File: src/rtl/alu_cu_pkg.sv
// ALU control unit shared types and constants.
// Select codes, op classes, funct codes, decode helper.
package alu_cu_pkg;

  localparam logic [2:0] ALU_AND = 3'b000;
  localparam logic [2:0] ALU_OR  = 3'b001;
  localparam logic [2:0] ALU_ADD = 3'b010;
  localparam logic [2:0] ALU_SUB = 3'b110;
  localparam logic [2:0] ALU_SLT = 3'b111;

  localparam logic [1:0] AOI_MEM = 2'b00;
  localparam logic [1:0] AOI_BR  = 2'b01;
  localparam logic [1:0] AOI_RT  = 2'b10;

  localparam logic [3:0] F_ADD = 4'b0000;
  localparam logic [3:0] F_SUB = 4'b0010;
  localparam logic [3:0] F_AND = 4'b0100;
  localparam logic [3:0] F_OR  = 4'b0101;
  localparam logic [3:0] F_SLT = 4'b1010;

  typedef struct packed {
    logic [2:0] op;
    logic       illegal;
  } dec_t;

  function automatic dec_t rt_decode(
    input logic [3:0] fc,
    input logic [2:0] dflt
  );
    dec_t d;
    d.op      = dflt;
    d.illegal = 1'b0;
    unique case (fc)
      F_ADD:   d.op = ALU_ADD;
      F_SUB:   d.op = ALU_SUB;
      F_AND:   d.op = ALU_AND;
      F_OR:    d.op = ALU_OR;
      F_SLT:   d.op = ALU_SLT;
      default: d.illegal = 1'b1;
    endcase
    return d;
  endfunction

endpackage

File: src/rtl/alu_cu_decode.sv
// ALU control combinational decode.
// (aoi, functionCode) -> (op, illegal).
module alu_cu_decode
  import alu_cu_pkg::*;
#(
  parameter logic [2:0] DEFAULT_OP = 3'b010
) (
  input  logic [1:0] aoi,
  input  logic [3:0] functionCode,
  output logic [2:0] op,
  output logic       illegal
);

  dec_t d;

  // Class first; only R-type looks at functionCode.
  always_comb begin
    d.op      = ALU_ADD;
    d.illegal = 1'b0;
    unique case (1'b1)
      aoi[1]:
        d = rt_decode(functionCode, DEFAULT_OP);
      (aoi == AOI_BR):
        d.op = ALU_SUB;
      default:
        d.op = ALU_ADD;
    endcase
  end

  assign op      = d.op;
  assign illegal = d.illegal;

endmodule

File: src/rtl/alu_cu.sv
// ALU control unit top.
// Registered decode result plus saturating error count.
module alu_cu
  import alu_cu_pkg::*;
#(
  parameter int         ERR_CNT_W  = 8,
  parameter logic [2:0] DEFAULT_OP = 3'b010
) (
  input  logic                 clk,
  input  logic                 rst_n,
  input  logic [1:0]           aoi,
  input  logic [3:0]           functionCode,
  input  logic                 in_valid,
  output logic [2:0]           op,
  output logic                 out_valid,
  output logic                 illegal,
  output logic [ERR_CNT_W-1:0] err_count
);

  logic [2:0] dop;
  logic       dill;

  alu_cu_decode #(
    .DEFAULT_OP (DEFAULT_OP)
  ) u_dec (
    .aoi          (aoi),
    .functionCode (functionCode),
    .op           (dop),
    .illegal      (dill)
  );

  // Output stage: op holds when idle, flags drop.
  always_ff @(posedge clk or negedge rst_n) begin
    if (!rst_n) begin
      op        <= ALU_ADD;
      out_valid <= 1'b0;
      illegal   <= 1'b0;
    end else begin
      out_valid <= in_valid;
      illegal   <= in_valid & dill;
      if (in_valid)
        op <= dop;
    end
  end

  // Illegal counter sticks at all-ones.
  always_ff @(posedge clk or negedge rst_n) begin
    if (!rst_n)
      err_count <= '0;
    else if (in_valid && dill && (err_count != '1))
      err_count <= err_count + 1'b1;
  end

endmodule

File: config.mk
export PLATFORM = ihp-sg13g2
export DESIGN_NAME = alu_cu
export DESIGN_NICKNAME = d
export VERILOG_FILES = /design/src/rtl/alu_cu_pkg.sv /design/src/rtl/alu_cu_decode.sv /design/src/rtl/alu_cu.sv
export SDC_FILE = /design/constraint.sdc
export NUM_CORES = 1
export LEC_CHECK = 0
export BUFFER_PORTS_ARGS = -buffer_cell sg13g2_buf_4
export CAP_MARGIN = 20
export CORE_AREA = 20 20 83 86
export CTS_CLUSTER_DIAMETER = 100
export CTS_CLUSTER_SIZE = 7
export DETAILED_ROUTE_END_ITERATION = 16
export DIE_AREA = 0 0 103 106
export HOLD_SLACK_MARGIN = 0.15
export PLACE_DENSITY = 0.55
export REMOVE_ABC_BUFFERS = 1
export SLEW_MARGIN = 20
export SYNTH_ARGS = -nofsm -noshare
export SYNTH_HDL_FRONTEND = slang
export SYNTH_SLANG_ARGS = --single-unit
File: constraint.sdc
create_clock -name clk -period 1 [get_ports clk]
set_clock_uncertainty 0.1 [all_clocks]
set_input_delay 0.15 -clock clk [delete_from_list [all_inputs] [get_ports clk]]
set_output_delay 0.15 -clock clk [all_outputs]
set_load 0.02 [all_outputs]
Word level (Yosys, flattened, before mapping)
Index checks and enable logic that the tools add are counted.

storage, ports and cells
  flip-flop bits (word level) = 13
  bits in latches = 0
  memory bits (writable) = 0
  bits in read-only memories = 0
  bits of input ports = 9
  output and inout bits = 13
  logic and storage cells = 20
  memories kept = 0

cells by class
  add/sub/neg operators = 1
  $mul = 0
  div/mod/pow operators = 0
  $lt $le $gt $ge = 0
  eq/ne operators = 6
  shift-type cells = 0
  muxes and demuxes = 4
  bitwise operators = 1
  reductions and logical operators = 4

operator list
  cell                                                                   number
  3-bit one-hot mux with 4 select lines                                  1
  8-bit by 1-bit adder with 8-bit output, second input constant          1
  4-bit by 3-bit equality test with 1-bit output, second input constant  2
  8-bit inequality test, second input constant                           1
  3-bit one-hot mux with 2 select lines                                  1
  5-bit OR reduction                                                     1
  4-bit by 2-bit equality test with 1-bit output, second input constant  1
  4-bit equality test, second input constant                             1
  4-bit zero test                                                        1
  2-bit by 1-bit equality test with 1-bit output, second input constant  1
  1-bit logical AND                                                      2
  1-bit two-way mux                                                      2
  1-bit bitwise AND                                                      1

Logic depth before layout (Yosys ltp)
Gate-level depths: netlist of run 1.

  depth after elaboration = 6
  depth in mapped cells = 5
  mapped depth without buffers = 4

Cells and area by module
Synthesis of run 1 repeated with hierarchy kept, for this count alone.

unflattened totals
  cell total of the unflattened synthesis = 61
  area total of the unflattened synthesis = 1132.1 um^2

by module, submodules not included
  module         instances  cells each  area each (um^2)  sequential area each (um^2)
  alu_cu         1          46          999.7             636.9
  alu_cu_decode  1          15          132.4             0.0

Worst setup path before layout of run 1
OpenSTA, ideal clock, no wires.

  path kind = register to register
  start point = register err_count[4]
  end point = register err_count[6]
  library setup time = 122 ps
  data arrival time = 770 ps
  required time = 778 ps
  path slack = 8 ps
  cell stages (with the launch flop) = 4
  buffers on the path = 0
  clock period less this slack = 992 ps
  path through = dfrbpq_1 > nand4_1 > nor4_1 > mux2_1

on the way
  cells in the longest elaborated chain, start to end = 2
  elaborated cells on any way between the ends = 3
  classes of those cells = add/sub: 1; eq/ne: 1; reduce/logical: 1

ends and longest elaborated chain
  what                                                                            line          source
  from (decl)                                                                     alu_cu.sv:17  output logic [ERR_CNT_W-1:0] err_count
  from (signal assigned)                                                          alu_cu.sv:51  err_count <= err_count + 1'b1;
  branches (longest 2 deep; another with 8-bit by 1-bit adder with 8-bit output)  n/a

Several ways; the timed one is not identified.
A chain may end at the register's enable or synchronous reset.

Final worst setup path of run 1
  start point = register err_count[2]
  end point = register err_count[6]

Same word-level chain as after synthesis.

==> results_dict.tcl, run 1 <==
set metrics [dict create \
    outcome "completed" \
    max_cap_viol_count 0 \
    worst_pin_slew_ns 0.172 \
    worstSetupStartpoint "err_count[2]$_DFFE_PN0P_" \
    synthDistinctLibCells 19 \
    drive_above_1_share_pct 26.7 \
    grt_pass1_vias 623 \
    worstPathRequired_ns 0.97 \
    path_class "flop to flop" \
    rsz0062_at_grt "false" \
    cp.arrival_ns 0.90 \
    die-area_sq_um 10900 \
    regArea_sq_um 637 \
    cts-buffers-inserted 3 \
    clockBufferDepth 2 \
    gp_congestion 0.498 \
    crit_buf_inv 0 \
    ys.warnings.count 1 \
    max_stage_delay_ns 0.21 \
    crit-reg2reg-launch "err_count[2]$_DFFE_PN0P_" \
    clock_latency_ns 0.17 \
    postCtsSetupRepairBufs 0 \
    cp-start-kind "flop" \
    power_frac_seq_pct 58.5 \
    ant_nets 0 \
    syn_inst 70 \
    p_per_area_nw_per_um2 845 \
    cts_tree "built" \
    ir_worst_vdd_v 0.00571 \
    port_buffers 21 \
    grt.overflow.total 0 \
    htreeDepth 1 \
    clkPwrFrac_pct 11.3 \
    maxSlewViolCount 0 \
    drt_iter0_drc 10 \
    placed_area_sq_um 1610 \
    min-delay-start "in_valid" \
    final_area_sq_um 1750 \
    route.detailed.drc 0 \
    die_y_um 106 \
    multiInputGateArea_sq_um 504 \
    core_sq_um 3770 \
    cp_cell_sequence "nand4_1 > nor4_2 > mux2_1" \
    holdCritPathClass "input port to flop" \
    io_pins 22 \
    grtUsageTotal_pct 3.19 \
    swShare_pct 24.5 \
    setup_viol 0 \
    wirelength_mm 2.36 \
    critical_path.top_delay_family "simple AND/OR/NAND/NOR gates" \
    fin_ws_ns 0.0662 \
    die_w_um 103 \
    areaGrowthSynthToFinish_pct 47.0 \
    slowest_stage "dfrbpq_1" \
    root_buffer "buf_2" \
    yosysSeqAreaShare_pct 53.3 \
    finalHoldViolCount 0 \
    num_vias 587 \
    crit_path_max_fanout 3 \
    grt_pass1_wl_mm 3.77 \
    netlist_area_sq_um 1190 \
    tap_cells 0 \
    antenna_cells 0 \
    wl_per_cell_um 20.4 \
    fp-row-count 16 \
    antenna_found_initial 0 \
    cp-end-kind "flop" \
    slew_headroom_pct 93.1 \
    cts.sinks 13 \
    dpl.hpwl_mm 1.89 \
    ys_ff_latch 13 \
    drv_fanout 0 \
    p_sw_uw 364 \
    combPwrFrac_pct 30.1 \
    drt-vias-per-instance 5.06 \
    p_int_uw 1120 \
    first_pass_iters 2 \
    path_clk_slew_ns 0.07 \
    nNetsFinal 126 \
    power_leakage_uw 0.136 \
    syn_area_per_cell_sq_um 17.1 \
    start_util_pct 31.6 \
    pre_cts_slack_ns -0.0557 \
    period_share_pct 93.4 \
    grt_max_degree 8 \
    min_period_ns 0.934 \
    max_freq_mhz 1070 \
    fill_cells 234 \
]
## registers in the layout (all words and copies together) (netlist names)
signal	flops
out_valid	1
illegal	1
op	3
err_count	8
## worst paths after layout
path	endpoint	slack, ns	cells after the start
worst min-delay path	op[1]$_DFFE_PN1P_	0.17	4
worst max-delay path	err_count[6]$_DFFE_PN0P_	0.07	3
max in group asynchronous	op[0]$_DFFE_PN0P_	0.17	3
min in group asynchronous	err_count[4]$_DFFE_PN0P_	0.45	2
worst min register to register	op[2]$_DFFE_PN0P_	0.21	2
worst max register to register	err_count[6]$_DFFE_PN0P_	0.07	3
## power by group through the flow
stage | Sequential, uW | Combinational [uW] | Clock, uW
after detailed placement | 883 | 428 | 0
final | 867 | 446 | 168
after global placement | 883 | 423 | 0
after global routing | 873 | 488 | 193
after floorplan | 961 | 121 | 0
after CTS | 869 | 448 | 174
## cell type report
type / instances / share of cell area [%]
sequential: 13 / 36.3
timing repair buffer: 43 / 30.3
multi-input combinational: 47 / 28.7
inverter: 9 / 2.79
clock buffer: 3 / 1.55
clock inverter: 1 / 0.310
## timing repair
action,4_1_cts,5_1_grt
endpoints found under the setup margin,0,2
hold buffers,6,0
gates resized for setup,0,3
hold endpoints to repair,9,0
## cell usage in the layout (no fill, tap or decap), drive strengths merged
master	instances
nor3	6
a21oi	3
buf	40
dlygate4sd3	6
dfrbpq	13
nand4	1
or2	1
inv	10
a21o	2
mux2	7
nor2b	2
nor4	1
nor2	6
o21ai	4
nand2b	2
and2	2
nand2	7
a22oi	1
nand3	2
## Yosys cell counts, drive strengths merged
library cell,count,area share (%)
a21o,2,2.1
a21oi,3,2.3
a22oi,1,0.91
and2,2,1.5
buf,1,1.2
dfrbpq,13,53
inv,9,4.1
mux2,7,11
nand2,7,4.3
nand2b,2,1.5
nand3,2,1.5
nand4,1,0.91
nor2,6,3.6
nor2b,2,1.5
nor3,6,5.8
nor4,1,0.91
o21ai,4,3.0
or2,1,0.76
## worst reg2reg max path: stages (launching register included)
cell      delay [ns]
dfrbpq_1        0.21
nand4_1         0.19
nor4_2          0.14
mux2_1          0.19
## metal layers
layer | share of wire, % | global-route usage (%) | vias to the layer above | routed length [um]
Metal5 | 0 | 0 | - | 0
Metal4 | 1.8 | 0 | 0 | 43
Metal1 | - | - | 335 | -
Metal2 | 59 | 8.97 | 248 | 1390
Metal3 | 40 | 4.48 | 4 | 934
## metrics by stage
stage                     utilization [%]  TNS, ns  total power [uW]  cells  hold slack [ns]
after CTS                            46.1        0              1490    116            0.162
final                                46.5        0              1480    116            0.167
after global placement               42.6   -0.131              1310    106            0.190
after global routing                 46.5        0              1550    116            0.171
after floorplan                         -   -0.141              1080     69           0.0822
after detailed placement             42.6   -0.153              1310    106            0.193
## kinds of logic after synthesis
family	count (synthesis)	share of synthesized area, %
and+or+nand+nor	30	22.3
DFF	13	53.3
AOI/OAI and AO/OA	10	8.36
buffers and inverters	10	5.32
muxes	7	10.6
Power figures use the tool's default switching activity.
==> run 2: changes to the inputs <==
Settings changed: PLACE_DENSITY 0.55 to 0.53, SYNTH_HIERARCHICAL set to 1.
==> results_dict.tcl, run 2 <==
set metrics [dict create \
    max_stage_delay_ns 0.22 \
    cts_tree "built" \
    syn_area_per_cell_sq_um 18.6 \
    root_buffer "buf_2" \
    final_cell_mix "buf_4, buf_1, dfrbpq_1" \
    drive_above_1_share_pct 29.5 \
    crit_path_max_fanout 4 \
    fin_ws_ns 0.0109 \
    synth_top_area_share_pct 56.3 \
    clockBufferDepth 2 \
    period_share_pct 98.9 \
    synth_commonest_cells "dfrbpq_1, nand2_1, a21oi_1, inv_1" \
    placed_area_sq_um 1550 \
    htreeDepth 1 \
    start_util_pct 30.0 \
    finalNonFillerCells 105 \
    antenna_found_initial 0 \
    layout_commonest_cell "buf_4" \
    muxShareOfSynthArea_pct 9.94 \
    first_pass_iters 4 \
    nNetsFinal 115 \
    drt-vias-per-instance 5.10 \
    ys.flop_type "dfrbpq_1" \
    pre_cts_slack_ns -0.204 \
    reg_top3 "err_count (8), op (3)" \
    critical_path.top_delay_family "simple AND/OR/NAND/NOR gates" \
    areaGrowthSynthToFinish_pct 45.5 \
    io_pins 22 \
    power_leakage_uw 0.141 \
    setup_viol 0 \
    dpl.cell_count 97 \
    core_sq_um 3770 \
    dpl.hpwl_mm 1.76 \
    grtUsageTotal_pct 3.06 \
    die_w_um 103 \
    cp.arrival_ns 0.95 \
    ys_ff_latch 13 \
    grt_pass1_vias 609 \
    fp-row-count 16 \
    netlist_area_sq_um 1130 \
    synth_simple_gate_area_share_pct 19.9 \
    slew_headroom_pct 93.9 \
    path_clk_slew_ns 0.07 \
    holdCritPathClass "input port to flop" \
    antenna_cells 0 \
    finalHoldViolCount 0 \
    grt.overflow.total 0 \
    ys.warnings.count 4 \
    wl_per_cell_um 19.8 \
    worstPathRequired_ns 0.97 \
    synth-compound-area-share_pct 9.29 \
    synthDistinctLibCells 21 \
    max_freq_mhz 1010 \
    ir_worst_vdd_v 0.00665 \
    cp_cell_sequence "buf_4 > inv_1 > a22oi_1 > a21oi_2 > and4_2 > buf_1 > and2_1 > mux2_1" \
    ant_nets 0 \
    tap_cells 0 \
    port_buffers 21 \
    final_area_sq_um 1650 \
    max_cap_viol_count 0 \
    rsz0062_at_grt "true" \
    cts-buffers-inserted 3 \
    syn_inst 61 \
    worst_pin_slew_ns 0.152 \
    min_period_ns 0.989 \
    crit_buf_inv 3 \
    die-area_sq_um 10900 \
    route.detailed.drc 0 \
    synth.area.top_cells "dfrbpq_1, mux2_1, nand2_1" \
    drv_fanout 0 \
    slowest_stage "and4_2" \
    maxSlewViolCount 0 \
    yosysSeqAreaShare_pct 56.3 \
    postLayoutCoreUtil_pct 43.7 \
    grt_max_degree 9 \
    synth_most_common_cell "dfrbpq_1" \
    path_class "input port to flop" \
    yosysTopAreaCell "dfrbpq_1" \
    wirelength_mm 2.08 \
    clock_latency_ns 0.17 \
    synth_comb_area_leader "simple AND/OR/NAND/NOR gates" \
    num_vias 535 \
    outcome "completed" \
    die_y_um 106 \
    cp-end-kind "flop" \
    largest_reg_flops 8 \
    grt_pass1_wl_mm 3.61 \
    gp_congestion 0.478 \
    drt_iter0_drc 24 \
    hold_slack_ns 0.168 \
    cts.sinks 13 \
    cp-start-kind "input port" \
    synthXorXnorAreaFrac_pct 1.28 \
    p_per_area_nw_per_um2 898 \
    regMostFlops "err_count" \
]
-- run 2: kinds of logic (layout without fill, tap and decap cells) --
family,after synthesis,in the layout
buffers and inverters,6,50
XOR/XNOR,1,1
multiplexers,6,6
flip-flops,13,13
AO/OA/AOI/OAI,11,11
AND/OR/NAND/NOR,24,24
-- run 2: worst reg2reg max path, stage by stage (launching register included) --
cell,delay (ns)
dfrbpq_1,0.20
and4_2,0.21
buf_1,0.08
and2_1,0.10
mux2_1,0.16
-- run 2: routing by layer --
layer,routed length [um],track usage [%],part of all wire [%]
Metal3,880,5.07,42
Metal4,0,0,0
Metal2,1200,7.54,58
Metal5,0,0,0
-- run 2: worst paths after layout --
kind	start	endpoint	slack, ns	cells past startpoint
min	in_valid	op[1]$_DFFE_PN1P_	0.17	3
min in group asynchronous	rst_n	err_count[3]$_DFFE_PN0P_	0.46	2
min reg2reg	op[1]$_DFFE_PN1P_	op[1]$_DFFE_PN1P_	0.22	2
max	functionCode[2]	err_count[3]$_DFFE_PN0P_	0.01	8
max in group asynchronous	rst_n	out_valid$_DFF_PN0_	0.12	3
max reg2reg	err_count[0]$_DFFE_PN0P_	err_count[3]$_DFFE_PN0P_	0.04	4
-- run 2: cell type report --
cell class                 instances  area (sq um)
multi-input combinational         42           463
inverter                           6          38.1
fill                             244          2130
timing repair buffer              40           477
clock buffer                       3          27.2
clock inverter                     1          5.44
sequential                        13           637
-- run 2: metrics by stage --
step                      TNS [ns]  power [uW]
after floorplan             -0.181        1080
after CTS                        0        1480
after detailed placement    -0.861        1320
final                            0        1480
after global routing       -0.0731        1570
after global placement      -0.785        1320
-- run 2: report_power, final --
group | switching, uW | internal [uW] | total, uW
Clock | 101 | 63.3 | 164
Combinational | 200 | 226 | 426
Sequential | 44.8 | 844 | 888
-- run 2: what timing repair did --
item,in CTS,in global routing
hold buffers,2,0
setup buffers,0,2
gates resized for setup,0,2
endpoints found under the hold margin,8,0
pin swaps,1,4
setup endpoints to repair,2,2
==> run 3: changes to the inputs <==
Settings changed: CTS_BUF_LIST set to sg13g2_buf_16.
==> results_dict.tcl, run 3 (same netlist as run 2, synthesis figures left out) <==
set metrics [dict create \
    outcome "complete, but fails checks" \
    violations "negative setup slack" \
    fill_cells 230 \
    cp.arrival_ns 0.92 \
    root_buffer "buf_16" \
    path_class "input port to flop" \
    port_buffers 21 \
    drt_iter0_drc 26 \
    power_leakage_uw 0.137 \
    gp_congestion 0.478 \
    grt_pass1_wl_mm 3.73 \
    fin_ws_ns -0.0178 \
    ant_nets 0 \
    pre_cts_slack_ns -0.204 \
    power_frac_seq_pct 47.1 \
    p_int_uw 1520 \
    core_sq_um 3770 \
    die-area_sq_um 10900 \
    largest_reg_flops 8 \
    grt_max_degree 9 \
    cp-start-kind "input port" \
    path_clk_slew_ns 0.02 \
    grt.overflow.total 0 \
    drt-vias-per-instance 5.09 \
    grt_pass1_vias 633 \
    maxSlewViolCount 0 \
    route.detailed.drc 0 \
    regMostFlops "err_count" \
    wirelength_mm 2.14 \
    drive_above_1_share_pct 32.4 \
    grtUsageTotal_pct 3.14 \
    max_cap_viol_count 0 \
    slew_headroom_pct 93.9 \
    r2r_cells 3 \
    ir_worst_vdd_v 0.00421 \
    regArea_sq_um 637 \
    swShare_pct 20.3 \
    nNetsFinal 115 \
    die_w_um 103 \
    final_cell_mix "buf_4, buf_1, dfrbpq_1" \
    antenna_cells 0 \
    finalHoldViolCount 0 \
    p_per_area_nw_per_um2 1060 \
    period_share_pct 102 \
    io_pins 22 \
    areaGrowthSynthToFinish_pct 58.8 \
    clock_latency_ns 0.12 \
    min_period_ns 1.02 \
    antenna_found_initial 0 \
    crit_path_max_fanout 4 \
    p_sw_uw 388 \
    cts-buffers-inserted 3 \
    setup_viol 2 \
    wl_per_cell_um 20.4 \
    clkPwrFrac_pct 30.4 \
    max_freq_mhz 983 \
    clockBufferDepth 2 \
    multiInputGateArea_sq_um 468 \
    dpl.hpwl_mm 1.76 \
    worstPathRequired_ns 0.90 \
    drv_fanout 0 \
    tap_cells 0 \
    worst_pin_slew_ns 0.154 \
    fp-row-count 16 \
    start_util_pct 30.0 \
    first_pass_iters 4 \
    htreeDepth 1 \
    reg_top3 "err_count (8), op (3)" \
    combPwrFrac_pct 22.5 \
    cp-end-kind "flop" \
    num_vias 534 \
    whs_path_depth 2 \
    holdCritPathClass "input port to flop" \
    cts.sinks 13 \
    cts_tree "built" \
    die_y_um 106 \
    postLayoutCoreUtil_pct 47.6 \
    rsz0062_at_grt "true" \
    layout_commonest_cell "buf_4" \
]
-- run 3: cell types whose count changed in the layout (fill, tap and decap cells not counted) --
cell	previous run	this run
buf_16	0	4
buf_2	3	0
buf_4	21	19
and2_1	3	2
and2_2	0	1
buf_1	16	17
buf_8	1	2
dlygate4sd3_1	2	1
inv_1	6	5
inv_4	1	2
nand2_1	8	7
nand2_2	0	1
-- run 3: cell type report --
| type | instances | area share [%] |
|---|---|---|
| Inverter | 6 | 2.42 |
| Timing Repair Buffer | 40 | 28.3 |
| Sequential cell | 13 | 35.4 |
| Clock inverter | 1 | 0.303 |
| Clock buffer | 3 | 7.57 |
| Multi-Input combinational cell | 42 | 26.0 |
-- run 3: what timing repair did --
item,in CTS,in global routing
setup buffers,4,0
hold endpoints to repair,4,0
hold buffers,1,0
resized for setup,6,3
pin swaps,4,3
cloned,0,0
endpoints found under the setup margin,5,7
-- run 3: through the flow --
step,power [uW],instances,setup TNS [ns],hold slack (ns),cell area (sq um)
5_1_grt,2000,105,-0.350,0.177,1800
3_5_place_dp,1320,97,-0.861,0.205,1550
3_3_place_gp,1320,97,-0.785,0.199,1550
2_1_floorplan,1080,61,-0.181,0.0822,1130
6_report,1910,105,-0.0310,0.160,1800
4_1_cts,1930,106,-0.0285,0.162,1790
-- run 3: worst max-delay path, cell delays in order --
cell and delay (ns):
buf_4 0.07, a22oi_1 0.08, a21oi_2 0.09, and4_2 0.20, and4_1 0.17, mux2_1 0.16
-- run 3: final timing paths --
| kind | from | to | slack, ns |
|---|---|---|---|
| setup / recovery | functionCode[0] | err_count[6]$_DFFE_PN0P_ | -0.02 |
| hold / removal | in_valid | out_valid$_DFF_PN0_ | 0.16 |
| setup reg to reg | err_count[0]$_DFFE_PN0P_ | err_count[6]$_DFFE_PN0P_ | 0.06 |
| hold reg to reg | op[1]$_DFFE_PN1P_ | op[1]$_DFFE_PN1P_ | 0.20 |
| max in group asynchronous | rst_n | out_valid$_DFF_PN0_ | 0.06 |
| min in group asynchronous | rst_n | err_count[5]$_DFFE_PN0P_ | 0.52 |
-- run 3: power groups by stage --
| stage | clock (uW) | sequential, uW | combinational [uW] |
|---|---|---|---|
| after floorplan | 0 | 978 | 107 |
| after global placement | 0 | 905 | 411 |
| after detailed placement | 0 | 907 | 413 |
| after CTS | 591 | 900 | 437 |
| after global routing | 614 | 909 | 477 |
| final | 580 | 899 | 430 |
-- run 3: metal layers --
layer,share of wire [%],routed length [um],track usage [%]
Metal4,0,0,0
Metal2,59,1270,8.05
Metal3,41,872,4.97
Metal5,0,0,0
